--- src/rtl/alu_pkg.sv ---
// Shared ALU definitions: opcode constants, controller state encoding and latency selection.
// Used by the ALU, the control unit and the issue controller.
package alu_pkg;

    localparam logic [4:0] OP_NOP     = 5'd0;
    localparam logic [4:0] OP_ADD     = 5'd1;
    localparam logic [4:0] OP_SUB     = 5'd2;
    localparam logic [4:0] OP_MUL     = 5'd3;
    localparam logic [4:0] OP_DIV     = 5'd4;
    localparam logic [4:0] OP_AND     = 5'd5;
    localparam logic [4:0] OP_OR      = 5'd6;
    localparam logic [4:0] OP_XOR     = 5'd7;
    localparam logic [4:0] OP_SHL     = 5'd8;
    localparam logic [4:0] OP_SHR     = 5'd9;
    localparam logic [4:0] OP_SRA     = 5'd10;
    localparam logic [4:0] OP_ROL     = 5'd11;
    localparam logic [4:0] OP_ROR     = 5'd12;
    localparam logic [4:0] OP_LOG_AND = 5'd13;
    localparam logic [4:0] OP_LOG_OR  = 5'd14;
    localparam logic [4:0] OP_LOG_NOT = 5'd15;

    typedef enum logic [1:0] {
        ST_IDLE = 2'd0,
        ST_EXEC = 2'd1,
        ST_DONE = 2'd2
    } issue_state_t;

    // Only mul and div are multi-cycle; everything else, including illegal codes, takes one cycle.
    function automatic logic [3:0] lat_sel(
        input logic [4:0] op,
        input logic [3:0] mul_lat,
        input logic [3:0] div_lat
    );
        logic [3:0] lat;
        case (op)
            OP_MUL:  lat = mul_lat;
            OP_DIV:  lat = div_lat;
            default: lat = 4'd1;
        endcase
        return lat;
    endfunction

endpackage

--- src/rtl/alu_op_decode.sv ---
// Combinational request decode: operation latency, divide-by-zero and illegal-opcode detection.
module alu_op_decode
    import alu_pkg::*;
#(
    parameter int WORD = 32
)
(
    input  logic [4:0]      opcode,
    input  logic [WORD-1:0] b,
    input  logic [3:0]      mul_lat,
    input  logic [3:0]      div_lat,
    output logic [3:0]      latency,
    output logic            is_div_zero,
    output logic            is_illegal
);

    // Opcodes 16..31 have no ALU meaning.
    always_comb begin
        is_illegal  = opcode[4];
        is_div_zero = (opcode == OP_DIV) && (b == {WORD{1'b0}});
        latency     = lat_sel(opcode, mul_lat, div_lat);
    end

endmodule

--- src/rtl/alu_issue_ctrl.sv ---
// Issues one operation at a time to the ALU, waits out its latency and holds the
// captured 64-bit result with status flags until the consumer takes it.
module alu_issue_ctrl
    import alu_pkg::*;
#(
    parameter int WORD    = 32,
    parameter int MUL_LAT = 4,
    parameter int DIV_LAT = 8
)
(
    input  logic              clk,
    input  logic              clr,
    input  logic              req_valid,
    output logic              req_ready,
    input  logic [4:0]        req_opcode,
    input  logic [WORD-1:0]   req_a,
    input  logic [WORD-1:0]   req_b,
    output logic [WORD-1:0]   alu_a,
    output logic [WORD-1:0]   alu_b,
    output logic [4:0]        alu_opcode,
    output logic              alu_inc_pc,
    output logic              alu_conn_out,
    input  logic [2*WORD-1:0] alu_c,
    output logic              res_valid,
    input  logic              res_ready,
    output logic [WORD-1:0]   res_hi,
    output logic [WORD-1:0]   res_lo,
    output logic              res_zero,
    output logic              res_neg,
    output logic              res_dz,
    output logic              res_illegal,
    output logic              busy
);

    localparam int CW = 2 * WORD;

    issue_state_t    state_r;
    logic [3:0]      cnt_r;
    logic            req_ready_r;
    logic            res_valid_r;
    logic            busy_r;
    logic [WORD-1:0] alu_a_r;
    logic [WORD-1:0] alu_b_r;
    logic [4:0]      alu_opcode_r;
    logic [WORD-1:0] res_hi_r;
    logic [WORD-1:0] res_lo_r;
    logic            res_zero_r;
    logic            res_neg_r;
    logic            dz_r;
    logic            ill_r;

    logic [3:0]      lat_s;
    logic            dz_s;
    logic            ill_s;
    logic [CW-1:0]   cap_s;
    logic            zero_s;
    logic            neg_s;

    alu_op_decode #(
        .WORD (WORD)
    ) u_decode (
        .opcode      (req_opcode),
        .b           (req_b),
        .mul_lat     (4'(MUL_LAT)),
        .div_lat     (4'(DIV_LAT)),
        .latency     (lat_s),
        .is_div_zero (dz_s),
        .is_illegal  (ill_s)
    );

    // Value to capture: forced to zero when the ALU output is meaningless.
    always_comb begin
        if (dz_r || ill_r) begin
            cap_s = {CW{1'b0}};
        end else begin
            cap_s = alu_c;
        end
        zero_s = (cap_s == {CW{1'b0}});
        neg_s  = cap_s[WORD-1];
    end

    // Issue/capture state machine with all outputs held in registers.
    always_ff @(posedge clk or negedge clr) begin
        if (!clr) begin
            state_r      <= ST_IDLE;
            cnt_r        <= 4'd0;
            req_ready_r  <= 1'b1;
            res_valid_r  <= 1'b0;
            busy_r       <= 1'b0;
            alu_a_r      <= {WORD{1'b0}};
            alu_b_r      <= {WORD{1'b0}};
            alu_opcode_r <= OP_NOP;
            res_hi_r     <= {WORD{1'b0}};
            res_lo_r     <= {WORD{1'b0}};
            res_zero_r   <= 1'b0;
            res_neg_r    <= 1'b0;
            dz_r         <= 1'b0;
            ill_r        <= 1'b0;
        end else begin
            case (state_r)
                ST_IDLE: begin
                    if (req_valid) begin
                        alu_a_r      <= req_a;
                        alu_b_r      <= req_b;
                        alu_opcode_r <= ill_s ? OP_NOP : req_opcode;
                        cnt_r        <= lat_s;
                        dz_r         <= dz_s;
                        ill_r        <= ill_s;
                        res_zero_r   <= 1'b0;
                        res_neg_r    <= 1'b0;
                        req_ready_r  <= 1'b0;
                        busy_r       <= 1'b1;
                        state_r      <= ST_EXEC;
                    end else begin
                        state_r <= ST_IDLE;
                    end
                end
                ST_EXEC: begin
                    // A zero count cannot be loaded, but still terminates safely.
                    if (cnt_r <= 4'd1) begin
                        cnt_r        <= 4'd0;
                        res_hi_r     <= cap_s[CW-1:WORD];
                        res_lo_r     <= cap_s[WORD-1:0];
                        res_zero_r   <= zero_s;
                        res_neg_r    <= neg_s;
                        alu_opcode_r <= OP_NOP;
                        res_valid_r  <= 1'b1;
                        state_r      <= ST_DONE;
                    end else begin
                        cnt_r <= cnt_r - 4'd1;
                    end
                end
                ST_DONE: begin
                    if (res_ready) begin
                        res_valid_r <= 1'b0;
                        req_ready_r <= 1'b1;
                        busy_r      <= 1'b0;
                        state_r     <= ST_IDLE;
                    end else begin
                        state_r <= ST_DONE;
                    end
                end
                default: begin
                    cnt_r        <= 4'd0;
                    alu_opcode_r <= OP_NOP;
                    res_valid_r  <= 1'b0;
                    req_ready_r  <= 1'b1;
                    busy_r       <= 1'b0;
                    state_r      <= ST_IDLE;
                end
            endcase
        end
    end

    assign req_ready    = req_ready_r;
    assign res_valid    = res_valid_r;
    assign busy         = busy_r;
    assign alu_a        = alu_a_r;
    assign alu_b        = alu_b_r;
    assign alu_opcode   = alu_opcode_r;
    assign alu_inc_pc   = 1'b0;
    assign alu_conn_out = 1'b0;
    assign res_hi       = res_hi_r;
    assign res_lo       = res_lo_r;
    assign res_zero     = res_zero_r;
    assign res_neg      = res_neg_r;
    assign res_dz       = dz_r;
    assign res_illegal  = ill_r;

endmodule
--- config.mk ---
export PLATFORM = ihp-sg13g2
export DESIGN_NAME = alu_issue_ctrl
export DESIGN_NICKNAME = d
export VERILOG_FILES = /design/src/rtl/alu_pkg.sv /design/src/rtl/alu_op_decode.sv /design/src/rtl/alu_issue_ctrl.sv
export SDC_FILE = /design/constraint.sdc
export NUM_CORES = 1
export LEC_CHECK = 0
export ABC_AREA = 0
export BUFFER_PORTS_ARGS = -buffer_cell sg13g2_buf_4
export CORE_UTILIZATION = 40
export DETAILED_ROUTE_END_ITERATION = 7
export HOLD_SLACK_MARGIN = 0.03
export PLACE_DENSITY_LB_ADDON = 0.3
export SYNTH_ARGS = -nofsm -noshare
export SYNTH_HDL_FRONTEND = slang
export SYNTH_SLANG_ARGS = --single-unit
--- constraint.sdc ---
create_clock -name clk -period 2.29 [get_ports clk]
set_clock_uncertainty 0.15 [all_clocks]
set_input_delay 0.3435 -clock clk [delete_from_list [all_inputs] [get_ports clk]]
set_output_delay 0.3435 -clock clk [all_outputs]
set_load 0.02 [all_outputs]
==> metrics, run 1 <==
Synth-to-Final Area Change=67.29%; Critical Path Start=alu_c[48]; drt pass-1 iters=4; largest cells by area after synthesis=dfrbpq_1, mux2_1, nand2_1; clk buf depth=3; worst r2r path cells=6; crit path kind=in -> reg; Power Dens Cells=651.6 nW/um^2; vias in the first global route=6270; GRT Metal4 Usage=0.5461%; tap cell count=0; flop2flop setup slack=0.68 ns; Max Slew Vio Count=0; Hold Vio Cnt, Final=0; Peak supply drop=8.386 mV; initial antenna violation count=0; die width=203.9 um; Top Usage Layer GRT=Metal2; final setup fails=0; CP top delay family=simple AND/OR/NAND/NOR gates; CTS resizes=0; post-DR wirelength/cell=31.60 um; CTS buffer count=49; routability cong.=0.5955; Crit path depth=7; largest net degree at the start of global routing=17; initial DRC count=344; synth unique cells=28; Die H=203.9 um; outcome=finished, violations left; register bit total from synthesis=145; drt drc=0; synthesized netlist cell count=544; most common cell after layout, fill and taps aside=buf_4; Vias/cell=5.677; failing checks=fanout limit; clock sinks=145; CP max stage delay=0.38 ns; Synth Cell Area=11420 um^2; worst path required time=2.38 ns; Rows=44; Final Critical Period=1.629 ns; CP max FO=2; Metal3 usage=15.20%; Area after DPL=15340 um^2; r2r startpoint=state_r[0]; Hold Path Class=in -> reg; post-route cell area=19100 um^2; most frequent CP cell=nand4_1; post-synth top area share=62.22%; vias=5967; Hold Path Stages=3; initial core utilization=40.74%; Seq/Total Area, Yosys=62.22%; Yosys warnings=1; fillers=1171; Root Driver=buf_8; Metal2 GRT Util=27.99%; final setup TNS=0 ns; Max Fclk=0.6137 GHz; number of max-fanout violations in the final report=1; syn_area_per_cell=20.99 um^2; Total GRT Usage=10.56%; I/O pin total=279; Critical-path top delay cell=dlygate4sd3_1; Rel. slew slack=84.76%; Worst setup SP type=input pin; Worst-Skew Late Latency=0.36 ns; slew of the pin with the lowest slew margin=0.3822 ns; Most used DFF post-synth=dfrbpq_1; CP endpoint kind=flip-flop; first-pass GRT wire length=49020 um; Clock Pin Slew Worst Setup and Hold Paths=0.03 ns; TritonCTS clock tree=done; CTS H-tree lvls=5; antenna cells=0; Worst Hold Launch=res_ready; most frequent cells in the layout=buf_4, dfrbpq_1, dlygate4sd3_1; # port buffers=275; crit path DAT=1.72 ns; RSZ-0062 raised after global routing=no; DRT antenna net count=0; core area=28020 um^2; crit path cell chain=dlygate4sd3_1 -> buf_4 -> nor4_1 -> nand4_1 -> nor3_1 -> nand4_1 -> nand3_1; CP Buf/Inv Count=2; DRT Wirelength=33210 um; nets@finish=1175; Max Cap Viol=0; die area=41590 um^2; Synth area leader=dfrbpq_1; total global routing overflow=0; hpwl dp=23560 um; share of layout cells above drive strength 1=32.06%; fin crit share=71.15%; Pleak=782.8 nW
-- routing by layer --
| layer | vias to the layer above | routed length, um |
|---|---|---|
| Metal5 | - | 0 |
| Metal4 | 0 | 1080 |
| Metal3 | 166 | 13610 |
| Metal2 | 2805 | 18520 |
| Metal1 | 2996 | - |
-- where the power goes --
part	switching, mW	internal [mW]
Sequential	0.476	5.06
Clock	0.921	2.09
Combinational	1.93	1.97
-- stage by stage --
| step | setup slack (ns) | total power [mW] | instances | hold slack (ns) | utilization (%) |
|---|---|---|---|---|---|
| floorplan | 1.118 | 7.421 | 546 | 0.1404 | - |
| global placement | 0.5839 | 9.164 | 854 | 0.1252 | 54.75 |
| detailed placement | 0.5783 | 9.255 | 854 | 0.1309 | 54.75 |
| CTS | 0.5752 | 12.42 | 1050 | 0.03636 | 68.10 |
| global route | 0.4358 | 12.95 | 1051 | 0.07204 | 68.16 |
| finish | 0.6607 | 12.44 | 1051 | 0.08906 | 68.16 |
-- logic make-up after synthesis --
family	synth area share, %
AO/OA/AOI/OAI	6.929
buffers and inverters	6.341
flip-flops	62.22
multiplexers	10.49
other	0.06357
AND/OR/NAND/NOR	13.95
-- worst register-to-register path: stages (launching register included) --
cell and delay [ns]:
dfrbpq_1 0.22, buf_1 0.17, nor2_1 0.11, nand2_1 0.27, buf_2 0.19, buf_1 0.20
mux2_1 0.19
-- state kept, by name, summed over array words and instances, names as in the netlist --
register / cells
alu_a: 32
alu_b: 32
alu_opcode: 4
busy: 1
cnt_r: 4
req_ready: 1
res_dz: 1
res_hi: 32
res_illegal: 1
res_lo: 32
res_neg: 1
res_valid: 1
res_zero: 1
state_r: 2
-- worst paths after layout --
kind	endpoint
max	res_zero
min	state_r[1]
max reg2reg	alu_b[9]
min reg2reg	res_hi[25]
max in group asynchronous	res_lo[3]
min in group asynchronous	alu_a[14]
-- repair_timing --
action                                  in CTS  in global routing
endpoints found under the setup margin       0                  0
endpoints found under the hold margin      132                  2
hold buffers                               132                  1
setup buffers                                0                  0
-- layout make-up --
type | instances | area [um^2] | share of cell area (%)
Tie cell | 3 | 21.77 | 0.1140
Inverter | 24 | 130.6 | 0.6840
Multi-Input combinational cell | 338 | 3582 | 18.75
Clock inverter | 15 | 81.65 | 0.4275
Clock buffer | 49 | 1504 | 7.876
Sequential cell | 145 | 7103 | 37.19
Timing Repair Buffer | 477 | 6675 | 34.95
-- cell usage after synthesis, types with 2 or more instances --
master	n
buf_2	5
nand4_1	6
nor2_2	2
nor3_1	6
nand2b_1	5
dfrbpq_1	145
a21oi_1	4
mux2_1	66
a21o_1	6
buf_4	4
buf_1	9
nor2_1	7
nand2_1	105
nor4_1	24
inv_1	24
o21ai_1	72
nand3_1	24
nor3_2	2
nor2b_2	2
buf_8	18
No activity file was read; power rests on OpenSTA's default activity.
==> run 2: changes to the inputs <==
- clock period: 2.29 -> 1.6 ns (I/O delays scaled with it)
==> metrics, run 2 (synthesis results as in run 1) <==
routability cong.=0.5919; post-DR wirelength/cell=31.66 um; slew of the pin with the lowest slew margin=0.2772 ns; DRT Wirelength=33650 um; most common cell after layout, fill and taps aside=buf_4; crit path DAT=1.57 ns; Rows=44; Die H=203.9 um; Synth-to-Final Area Change=69.66%; fin crit share=92.71%; Worst setup SP type=input pin; RSZ-0062 raised after global routing=no; Root Driver=buf_8; CP max stage delay=0.37 ns; total global routing overflow=0; Worst-Skew Late Latency=0.36 ns; vias in the first global route=6544; Area after DPL=15510 um^2; Hold Path Class=in -> async; CP endpoint kind=flip-flop; largest net degree at the start of global routing=17; Metal3 routed WL=13870 um; Clock Pin Slew Worst Setup and Hold Paths=0.03 ns; die area=41590 um^2; top sig layer=Metal5; share of layout cells above drive strength 1=33.30%; final setup TNS=0 ns; Power Dens Cells=930.6 nW/um^2; final setup fails=0; clock sinks=145; antenna cells=0; Peak supply drop=7.743 mV; TritonCTS clock tree=done; vias=6089; postcts setup bufs=0; die width=203.9 um; most frequent cells in the layout=buf_4, dfrbpq_1, dlygate4sd3_1; Critical-path top delay cell=dlygate4sd3_1; drt drc=0; Rel. slew slack=88.95%; Max Fclk=0.6741 GHz; CP Buf/Inv Count=2; outcome=finished, violations left; CP max FO=2; initial core utilization=40.74%; drt pass-1 iters=4; number of max-fanout violations in the final report=1; initial antenna violation count=0; tap cell count=0; fillers=1138; post-route cell area=19370 um^2; Hold Vio Cnt, Final=0; Max Slew Vio Count=0; crit path cell chain=dlygate4sd3_1 -> buf_4 -> nor4_1 -> nand4_1 -> nor3_1 -> nand4_1 -> nand3_1; crit path kind=in -> reg; nets@finish=1187; core area=28020 um^2; Vias/cell=5.728; I/O pin total=279; clk buf depth=3; worst path required time=1.69 ns; hpwl dp=23710 um; first-pass GRT wire length=50180 um; Metal4 WL=1118 um; CP top delay family=simple AND/OR/NAND/NOR gates; # port buffers=275; DRT antenna net count=0; initial DRC count=267; CTS H-tree lvls=5; most frequent CP cell=nand4_1; Metal2 wire length=18630 um; Max Cap Viol=0; Total GRT Usage=10.73%; CTS buffer count=49; Pleak=775.5 nW; Final Critical Period=1.483 ns; failing checks=fanout limit
-- run 2: repair_timing --
action                     4_1_cts  5_1_grt
gates resized for setup          0        2
setup endpoints to repair        0        1
hold buffers                   138        0
hold endpoints to repair       144        0
-- run 2: final timing paths --
check | start | end | slack (ns) | depth (start not counted)
max reg2reg | state_r[1] | alu_opcode[3] | 0.15 | 5
max in group asynchronous | clr | res_hi[29] | 0.80 | 3
max | alu_c[60] | res_zero | 0.12 | 7
min in group clk | res_hi[13] | res_hi[13] | 0.14 | 2
min reg2reg | res_hi[13] | res_hi[13] | 0.14 | 2
min | clr | res_lo[22] | 0.08 | 2
-- run 2: worst reg2reg max path: stages (launching register included) --
cell and delay [ns]:
dfrbpq_1 0.21, buf_1 0.16, nor3_1 0.20, nand2_1 0.10, dlygate4sd3_1 0.41, o21ai_1 0.09
-- run 2: per-layer routing --
layer	vias up	track usage [%]
Metal5	-	0
Metal4	11	0.7174
Metal2	2905	28.27
Metal1	3018	-
Metal3	155	15.45
-- run 2: cell type report --
class | count | area (um^2) | share of cell area, %
sequential | 145 | 7103 | 36.67
timing repair buffer | 489 | 6924 | 35.75
multi-input combinational | 338 | 3603 | 18.60
clock buffer | 49 | 1504 | 7.766
inverter | 24 | 130.6 | 0.6745
clock inverter | 15 | 81.65 | 0.4215
tie | 3 | 21.77 | 0.1124
-- run 2: where the power goes --
part	internal [mW]	switching (mW)
sequential	7.24	0.693
combinational	2.95	2.82
clock	2.99	1.34
-- run 2: per-stage QoR --
| step | hold slack (ns) | cells | util (%) | total power [mW] | setup slack, ns |
|---|---|---|---|---|---|
| floorplan | 0.1404 | 546 | - | 10.62 | 0.5314 |
| global placement | 0.1242 | 861 | 55.34 | 13.25 | 0.07322 |
| detailed placement | 0.1295 | 861 | 55.34 | 13.40 | 0.05056 |
| CTS | 0.09347 | 1063 | 69.04 | 17.98 | 0.04670 |
| global route | 0.09273 | 1063 | 69.12 | 18.74 | 0.03515 |
| finish | 0.08011 | 1063 | 69.12 | 18.02 | 0.1166 |
==> run 3: changes to the inputs <==
- CELL_PAD_IN_SITES_DETAIL_PLACEMENT: not set -> 1
- CELL_PAD_IN_SITES_GLOBAL_PLACEMENT: not set -> 2
- CORE_UTILIZATION: 40 -> 32
- PLACE_DENSITY_LB_ADDON: 0.3 -> 0.2
- SKIP_LAST_GASP: not set -> 1
==> metrics, run 3 (synthesis results as in run 1) <==
clock sinks=145; Max Slew Vio Count=0; Area after DPL=15570 um^2; Final Critical Period=1.493 ns; drt pass-1 iters=4; crit path cell chain=buf_1 -> buf_1 -> nor3_2 -> nand2_1 -> dlygate4sd3_1 -> o21ai_1; CP max stage delay=0.40 ns; Pleak=1076 nW; initial DRC count=175; total power=18.00 mW; Hold Vio Cnt, Final=0; Max Cap Viol=0; post-route cell area=19430 um^2; clk buf depth=3; die width=223.9 um; slew of the pin with the lowest slew margin=0.3617 ns; die area=50120 um^2; Root Driver=buf_8; I/O pin total=279; hpwl dp=26010 um; core area=34850 um^2; Die H=223.9 um; CTS H-tree lvls=5; CP top delay family=buffers and inverters; crit path DAT=1.58 ns; Rel. slew slack=85.57%; vias in the first global route=6764; Peak supply drop=13.87 mV; final worst setup slack=0.1070 ns; Synth-to-Final Area Change=70.20%; CP max FO=6; final hold slack=0.1334 ns; nets@finish=1193; fin crit share=93.31%; flop2flop setup slack=0.11 ns; Total GRT Usage=9.142%; pre-CTS WS=-0.1040 ns; drt drc=0; Worst Hold Launch=res_lo[23]; largest net degree at the start of global routing=17; crit path kind=reg -> reg; r2r startpoint=state_r[0]; vias=5864; Critical Path Start=state_r[0]; routability cong.=0.5977; Util after Layout=55.75%; most frequent CP cell=buf_1; initial antenna violation count=0; Vias/cell=5.486; Worst setup SP type=flip-flop; Rows=49; first-pass GRT wire length=52160 um; Critical-path top delay cell=dlygate4sd3_1; most frequent cells in the layout=buf_4, dfrbpq_1, dlygate4sd3_1; # port buffers=275; final setup fails=0; antenna cells=0; initial core utilization=32.76%; Max Fclk=0.6698 GHz; worst path required time=1.69 ns; Worst-Skew Late Latency=0.37 ns; CTS buffer count=49; CP endpoint kind=flip-flop; TritonCTS clock tree=done; failing checks=fanout limit; RSZ-0062 raised after global routing=no; number of max-fanout violations in the final report=1; post-DR wirelength/cell=32.42 um; tap cell count=0; DRT antenna net count=0; CP Buf/Inv Count=3; share of layout cells above drive strength 1=33.49%; Clock Pin Slew Worst Setup and Hold Paths=0.03 ns; DRT Wirelength=34660 um; outcome=finished, violations left; most common cell after layout, fill and taps aside=buf_4; total global routing overflow=0; Hold Path Class=reg -> reg; Power Dens Cells=926.4 nW/um^2
-- run 3: changes by cell type in the layout (fill, tap and decap cells not counted), sizes merged --
| cell | delta |
|---|---|
| dlygate4sd3 | -1 |
| buf | +7 |
-- run 3: per-layer routing --
layer	track usage, %	wire length, um	up-vias
Metal2	23.16	18990	2807
Metal3	14.28	15280	36
Metal4	0.07809	390	0
Metal1	-	-	3021
Metal5	0	0	-
-- run 3: timing repair --
item / CTS / global route
setup endpoints to repair: 0 / 2
hold buffers: 137 / 0
setup buffers: 0 / 2
gates resized for setup: 0 / 2
hold endpoints to repair: 143 / 0
-- run 3: where the power goes --
part / total, mW / switching [mW] / internal, mW
Combinational: 5.82 / 2.84 / 2.98
Sequential: 7.88 / 0.647 / 7.24
Clock: 4.29 / 1.30 / 2.99
Total: 18.0 / 4.79 / 13.2
-- run 3: layout make-up --
type                    count  area (um^2)
fillers                  2110        15420
repair buffers            495         6989
clock inverters            15        81.65
flip-flops and latches    145         7103
multi-input cells         338         3600
inverters                  24        130.6
tie cells                   3        21.77
clock buffers              49         1504
-- run 3: path summary, 6_finish.rpt --
check / end / depth (start not counted)
worst max-delay path: alu_opcode[1] / 6
worst min-delay path: res_lo[23] / 2
worst max register to register: alu_opcode[1] / 6
worst min register to register: res_lo[23] / 2
max in group asynchronous: alu_b[21] / 4
min in group asynchronous: alu_a[9] / 2
-- run 3: stage by stage --
stage / TNS [ns] / std cells
5_1_grt: 0 / 1069
6_report: 0 / 1069
3_3_place_gp: -0.02402 / 866
2_1_floorplan: 0 / 546
3_5_place_dp: -0.1040 / 866
4_1_cts: 0 / 1067
-- run 3: worst register-to-register path, stage by stage (launching register included) --
cell and delay (ns):
dfrbpq_1 0.20, buf_1 0.14, buf_1 0.15, nor3_2 0.14
nand2_1 0.08, dlygate4sd3_1 0.40, o21ai_1 0.09
